$ cat config.mk
export PLATFORM = ihp-sg13g2
export DESIGN_NAME = data_mem_unit
export DESIGN_NICKNAME = d
export VERILOG_FILES = /design/src/rtl/data_mem_unit.sv
export SDC_FILE = /design/constraint.sdc
export NUM_CORES = 1
export LEC_CHECK = 0
export ABC_AREA = 1
export BUFFER_PORTS_ARGS = -buffer_cell sg13g2_buf_2
export CAP_MARGIN = 25
export CORE_UTILIZATION = 60
export DETAILED_ROUTE_END_ITERATION = 10
export PLACE_DENSITY = 0.95
export SYNTH_ARGS = -nofsm -noshare
export SYNTH_HDL_FRONTEND = slang
export SYNTH_SLANG_ARGS = --single-unit
$ cat constraint.sdc
create_clock -name clk -period 4.1 [get_ports clk]
set_input_delay 0.41 -clock clk [delete_from_list [all_inputs] [get_ports clk]]
set_output_delay 0.41 -clock clk [all_outputs]
set_load 0.005 [all_outputs]
$ cat src/rtl/data_mem_unit.sv
// Load/store unit between the memory stage and a word-wide request/response bus.
// Unaligned accesses become two word transactions when SPLIT_MISALIGNED = 1.
module data_mem_unit #(
  parameter int SPLIT_MISALIGNED = 1
) (
  input  logic        clk,
  input  logic        reset,
  input  logic        memu_cmd_start,
  input  logic        memu_cmd_write,
  output logic        memu_cmd_ready,
  input  logic [31:0] memu_addr,
  input  logic [31:0] memu_wdata,
  input  logic [31:0] memu_wmask,
  output logic        memu_valid,
  output logic [31:0] memu_rdata,
  output logic        dreq_valid,
  input  logic        dreq_ready,
  output logic        dreq_write,
  output logic [31:0] dreq_addr,
  output logic [31:0] dreq_wdata,
  output logic [3:0]  dreq_wstrb,
  input  logic        dresp_valid,
  input  logic [31:0] dresp_rdata,
  output logic [2:0]  dbg_state
);
  // Handshakes: a command transfers on a rising edge with memu_cmd_start and
  // memu_cmd_ready both high; a bus request transfers on a rising edge with
  // dreq_valid and dreq_ready both high, and every dreq_* output holds steady
  // until then. Responses are only consumed in RESP0/RESP1.

  typedef enum logic [2:0] {
    IDLE  = 3'd0,
    REQ0  = 3'd1,
    RESP0 = 3'd2,
    REQ1  = 3'd3,
    RESP1 = 3'd4
  } state_t;

  state_t      state, state_nxt;

  logic        write_q;
  logic [1:0]  off_q;
  logic [31:0] word0_q;
  logic [7:0]  strb_q;
  logic [63:0] data_q;
  logic [31:0] rdata0_q;

  logic        accept;
  logic        need_second;
  logic        load_done;
  logic [7:0]  size_strb;
  logic [31:0] word1;
  logic [63:0] load_cat;
  logic [31:0] load_shift;

  assign accept      = memu_cmd_ready && memu_cmd_start;
  assign word1       = word0_q + 32'd4;
  assign need_second = (SPLIT_MISALIGNED != 0) &&
                       (write_q ? (strb_q[7:4] != 4'b0000) : (off_q != 2'b00));

  always_comb begin
    size_strb = 8'b0000_1111;
    if (memu_wmask == 32'h0000_00ff)
      size_strb = 8'b0000_0001;
    else if (memu_wmask == 32'h0000_ffff)
      size_strb = 8'b0000_0011;
  end

  // Second word supplies the high bytes; the first word is shifted down by off.
  assign load_cat   = (state == RESP1) ? {dresp_rdata, rdata0_q} : {32'b0, dresp_rdata};
  assign load_shift = 32'(load_cat >> {off_q, 3'b000});
  assign load_done  = !write_q && dresp_valid &&
                      (((state == RESP0) && !need_second) || (state == RESP1));

  always_ff @(posedge clk) begin
    if (reset)
      state <= IDLE;
    else
      state <= state_nxt;
  end

  always_comb begin
    state_nxt = state;
    case (state)
      IDLE:    if (accept) state_nxt = REQ0;
      REQ0:    if (dreq_ready) state_nxt = RESP0;
      RESP0:   if (dresp_valid) state_nxt = need_second ? REQ1 : IDLE;
      REQ1:    if (dreq_ready) state_nxt = RESP1;
      RESP1:   if (dresp_valid) state_nxt = IDLE;
      default: state_nxt = IDLE;
    endcase
  end

  always_comb begin
    memu_cmd_ready = (state == IDLE);
    dbg_state      = state;
    dreq_valid     = 1'b0;
    dreq_write     = 1'b0;
    dreq_addr      = 32'b0;
    dreq_wdata     = 32'b0;
    dreq_wstrb     = 4'b0000;
    case (state)
      REQ0: begin
        dreq_valid = 1'b1;
        dreq_write = write_q;
        dreq_addr  = word0_q;
        dreq_wdata = write_q ? data_q[31:0] : 32'b0;
        dreq_wstrb = write_q ? strb_q[3:0] : 4'b0000;
      end
      REQ1: begin
        dreq_valid = 1'b1;
        dreq_write = write_q;
        dreq_addr  = word1;
        dreq_wdata = write_q ? data_q[63:32] : 32'b0;
        dreq_wstrb = write_q ? strb_q[7:4] : 4'b0000;
      end
      default: ;
    endcase
  end

  always_ff @(posedge clk) begin
    if (reset) begin
      write_q    <= 1'b0;
      off_q      <= 2'b00;
      word0_q    <= 32'b0;
      strb_q     <= 8'b0;
      data_q     <= 64'b0;
      rdata0_q   <= 32'b0;
      memu_valid <= 1'b0;
      memu_rdata <= 32'b0;
    end else begin
      memu_valid <= 1'b0;
      if (accept) begin
        write_q <= memu_cmd_write;
        off_q   <= memu_addr[1:0];
        word0_q <= {memu_addr[31:2], 2'b00};
        strb_q  <= size_strb << memu_addr[1:0];
        data_q  <= {32'b0, memu_wdata} << {memu_addr[1:0], 3'b000};
      end
      if ((state == RESP0) && dresp_valid)
        rdata0_q <= dresp_rdata;
      if (load_done) begin
        memu_valid <= 1'b1;
        memu_rdata <= load_shift;
      end
    end
  end

endmodule

# == Yosys cells after proc, flatten, opt, wreduce, memory -nomap -nowiden ==
# Cells that the tools add are included.
# totals
regBits,173
in_bits,134
output_inout_bits,107
word_cells,58
# op_classes
addsub,1
eq_ne,11
shift,3
mux,21
reduce_logical,13
# op_table
cell,count
$pmux 32 s2,2
$mux 32,2
$mux 64,1
$shl 32x5->64,1
$shr 64x5->32,1
$add 32x3->32 const B,1
$eq 32x16->1 const B,1
$eq 32x8->1 const B,1
$mux 3,5
$pmux 3 s5,1
$mux 4,3
$mux 8,1
$ne 2x2->1 const B,4
$pmux 4 s2,1
$shl 8x2->8,1
$eq 3x2->1 const B,2
$logic_and 1x1->1,5
$reduce_and 5->1,1
$mux 1,4
$reduce_bool 4->1,1
$eq 3x1->1 const B,1
$eq 3x3->1 const B,1
$logic_not 3->1,1
$logic_not 1->1,2
other kinds (5),5

# == Longest topological paths before layout ==
# logic_depth
ltp_word,7
ltp_mapped,13
mapped_depth_nobuf,13

# == Least setup slack after synthesis ==
# No wires, ideal clock.
# synth_timing
path_type,register -> output
startpoint,register word0_q[2]
endpoint,output dreq_addr[29]
arrival_ps,1183
t_required_ps,3690
slack_ps,2507
stages_incl_launch_ff,13
path_buffers,0
cell_sequence,dfrbpq_1 nand2_2 nor3_2 nand3_1 nor2_2 nand2_2 nor2_2 nand3_1 nor2b_2 nand2_2 nor3_2 a21oi_1 nor2_1
# synth_via
elab_chain_len,2
# synth_rtl
item,line,rtl
from (decl),43,logic [31:0] word0_q;
from (signal assigned),136,"word0_q <= {memu_addr[31:2], 2'b00};"
$add 32x3->32,57,assign word1 = word0_q + 32'd4;
$pmux 32 s2,102,case (state)
to (decl),19,"output logic [31:0] dreq_addr,"
# No other way between the ends.

# == Final worst setup path ==
# layout_timing
startpoint,register word0_q[2]
endpoint,output dreq_addr[30]
# Same word-level chain as after synthesis.

==> results.sh <==
export IMPL_synth_top_cell_area_share_pct=47.0
export IMPL_wl_per_cell_um=25.4
export IMPL_post_cts_repair_setup_buffers=0
export IMPL_leakage_nw=521
export IMPL_cts_root_buf="buf_8"
export IMPL_synth_commonest_cells="dfrbpq_1 (164), a21oi_1 (158), o21ai_1 (155)"
export IMPL_top_layer_used="Metal5"
export IMPL_p_int_mw=4.31
export IMPL_antenna_found_initial=0
export IMPL_fanout_violations=1
export IMPL_worstSetupPathType="reg2out"
export IMPL_synth_distinct_cells=30
export IMPL_gr_total_overflow=0
export IMPL_worstSetupEndpointType="output pin"
export IMPL_worstSkewPairLatency_ns=0.38
export IMPL_relSlewSlack_pct=87.2
export IMPL_die_area_um2=41500
export IMPL_core_um2=28000
export IMPL_fin_hold_ws_ns=0.195
export IMPL_syn_inst=1242
export IMPL_grt_pass1_wl_um=67300
export IMPL_p_per_area_nw_per_um2=264
export IMPL_gp_congestion=0.580
export IMPL_synth_area_leader_cell="dfrbpq_1"
export IMPL_setup_viol=0
export IMPL_ys_top_cells_by_area="dfrbpq_1 (47%), a21oi_1 (8.4%), o21ai_1 (8.2%), nand2_1 (6.0%), nor2_1 (5.5%)"
export IMPL_hold_path_class="in2reg"
export IMPL_start_util_pct=61.0
export IMPL_numCtsBuffers=49
export IMPL_rsz0062_at_grt="no"
export IMPL_cts_hold_buf=0
export IMPL_violations="max-fanout violations"
export IMPL_grt_use_total_pct=13.9
export IMPL_max_freq_mhz=414
export IMPL_syn_avg_cell_area_um2=13.8
export IMPL_route_detailed_drc=0
export IMPL_switching_share_pct=26.6
export IMPL_htreeDepth=5
export IMPL_path_max_fanout=5
export IMPL_period_share_pct=59.0
export IMPL_ios=241
export IMPL_synth_most_common_cell="dfrbpq_1"
export IMPL_num_nets_final=1867
export IMPL_syn_cell_area_um2=17100
export IMPL_drv_slew=0
export IMPL_dr_first_iter_drc_count=828
export IMPL_wl_metal2_um=21500
export IMPL_grt_max_degree=17
export IMPL_taps=0
export IMPL_row_count=44
export IMPL_die_y_um=204
export IMPL_hold_viol_final=0
export IMPL_place_inst=1682
export IMPL_critPathLaunchType="register"
export IMPL_p_sw_mw=1.56
export IMPL_area_delta_synth_final_pct=29.8
export IMPL_layout_min_cycle_time_ns=2.42
export IMPL_irDropWorstVdd_mv=4.51
export IMPL_ant_nets=0
export IMPL_drtPass1Iterations=5
export IMPL_yosysSeqAreaShare_pct=47.0
export IMPL_final_instance_count_excl_fill=1735
export IMPL_antenna_cells=0
export IMPL_cp_data_required_time_ns=3.69
export IMPL_vias=10300
export IMPL_cts_tree="built"
export IMPL_clock_sinks=164
export IMPL_layout_drive_gt1_share_pct=17.6
export IMPL_dr_wl_metal4_um=3080
export IMPL_tightest_slew_ns=0.320
export IMPL_die_w_um=204
export IMPL_wl_um=44100
export IMPL_status="finished, violations left"
export IMPL_ys_warn_count=1
export IMPL_comb_power_share_pct=23.2
export IMPL_maxCapViolCount=0
export IMPL_cts_resized=0
export IMPL_hpwl_um=34900
export IMPL_metal3_wirelength_um=19300
export IMPL_p_clk_share_pct=28.9
export IMPL_viasPerCell=5.96
export IMPL_fin_tns_setup_ns=0
export IMPL_seqPwrFrac_pct=47.9
export IMPL_port_buffers=238
export IMPL_synth_seq_cells=164
export IMPL_clockBufferDepth=3
export IMPL_path_clk_slew_ns=0.03
export IMPL_synth_ff_type="dfrbpq_1"
export IMPL_rrSetupSlack_ns=2.05
export IMPL_grt_pass1_vias=10000
export IMPL_cp_arrival_ns=2.01
export IMPL_total_power_mw=5.87
export IMPL_clock_skew_final_ns=0.0101
## layout by cell type (no fill, tap or decap)
| cell type | synthesis | final |
|---|---|---|
| a21oi_1 | 158 | 158 |
| a221oi_1 | 6 | 6 |
| a22oi_1 | 81 | 81 |
| and2_1 | 4 | 4 |
| and3_1 | 2 | 2 |
| and4_1 | 1 | 1 |
| buf_1 | 73 | 126 |
| buf_16 | 0 | 16 |
| buf_2 | 11 | 238 |
| buf_8 | 0 | 33 |
| dfrbpq_1 | 164 | 164 |
| inv_1 | 151 | 155 |
| inv_2 | 2 | 2 |
| inv_4 | 1 | 1 |
| mux2_1 | 17 | 17 |
| nand2_1 | 142 | 142 |
| nand2_2 | 4 | 4 |
| nand2b_1 | 40 | 40 |
| nand3_1 | 17 | 17 |
| nand3b_1 | 1 | 1 |
| nand4_1 | 8 | 8 |
| nor2_1 | 129 | 129 |
| nor2_2 | 6 | 6 |
| nor2b_1 | 8 | 8 |
| nor2b_2 | 1 | 1 |
| nor3_1 | 41 | 41 |
| nor3_2 | 5 | 5 |
| nor4_1 | 8 | 8 |
| o21ai_1 | 155 | 155 |
| tiehi | 1 | 164 |
| tielo | 1 | 2 |
## flip-flops by register name, summed over array words and instances (netlist names)
signal and flops:
strb_q 7, data_q 56, dbg_state 3, rdata0_q 32, memu_rdata 32, memu_valid 1, write_q 1, off_q 2
word0_q 30
## layout make-up
class                      count  area (um2)
tie                          166        1200
clock buffer                  49        1500
timing repair buffer         364        3070
fill                        1141        5820
sequential                   164        8030
multi-input combinational    834        7510
inverter                     154         847
clock inverter                 4        21.8
## kinds of logic after synthesis
group | synth area share [%]
buffers and inverters | 8.98
AND/OR/NAND/NOR | 19.9
AO/OA/AOI/OAI | 22.3
flip-flops | 47.0
other | 0.0849
multiplexers | 1.80
## critical path, stage by stage, from the launching register on
cell	delay [ns]
dfrbpq_1	0.22
nand2_2	0.09
nor3_2	0.12
nand3_1	0.17
nor2_2	0.09
nand2_2	0.07
nor2_2	0.11
nand3_1	0.15
nor2b_2	0.09
nand2_2	0.07
nor3_2	0.19
nand2_2	0.09
a21oi_1	0.08
buf_2	0.09
## through the flow
| step | utilization, % | setup slack, ns | area [um2] |
|---|---|---|---|
| 2_1_floorplan | - | 2.51 | 18300 |
| 3_5_place_dp | 73.8 | 2.12 | 20700 |
| 5_1_grt | 79.2 | 1.52 | 22200 |
| 6_report | 79.2 | 1.68 | 22200 |
| 4_1_cts | 79.2 | 1.70 | 22200 |
| 3_3_place_gp | 73.8 | 2.20 | 20700 |
## routing by layer
metal,global-route usage [%],vias to the layer above
Metal3,21.5,558
Metal1,-,5123
Metal4,0.525,12
Metal2,34.7,4641
Metal5,0.253,-
## power groups by stage
stage / combinational [mW] / clock, mW / sequential [mW]
after floorplan: 0.846 / 0 / 2.78
after global placement: 1.26 / 0 / 2.81
after detailed placement: 1.30 / 0 / 2.83
after CTS: 1.33 / 1.70 / 2.81
after global routing: 1.50 / 1.76 / 2.83
final: 1.36 / 1.70 / 2.81
## path summary, 6_finish.rpt
| path | from | end | cells past startpoint |
|---|---|---|---|
| min reg2reg | rdata0_q[30]$_SDFFE_PP0P_ | rdata0_q[30]$_SDFFE_PP0P_ | 2 |
| max reg2reg | dbg_state[1]$_SDFFE_PP0P_ | memu_rdata[27]$_SDFFE_PP0P_ | 12 |
| min | reset | memu_valid$_SDFF_PP0_ | 2 |
| max | word0_q[2]$_SDFFE_PP0P_ | dreq_addr[30] | 13 |
Note: power is estimated with default switching activity, not from simulation.
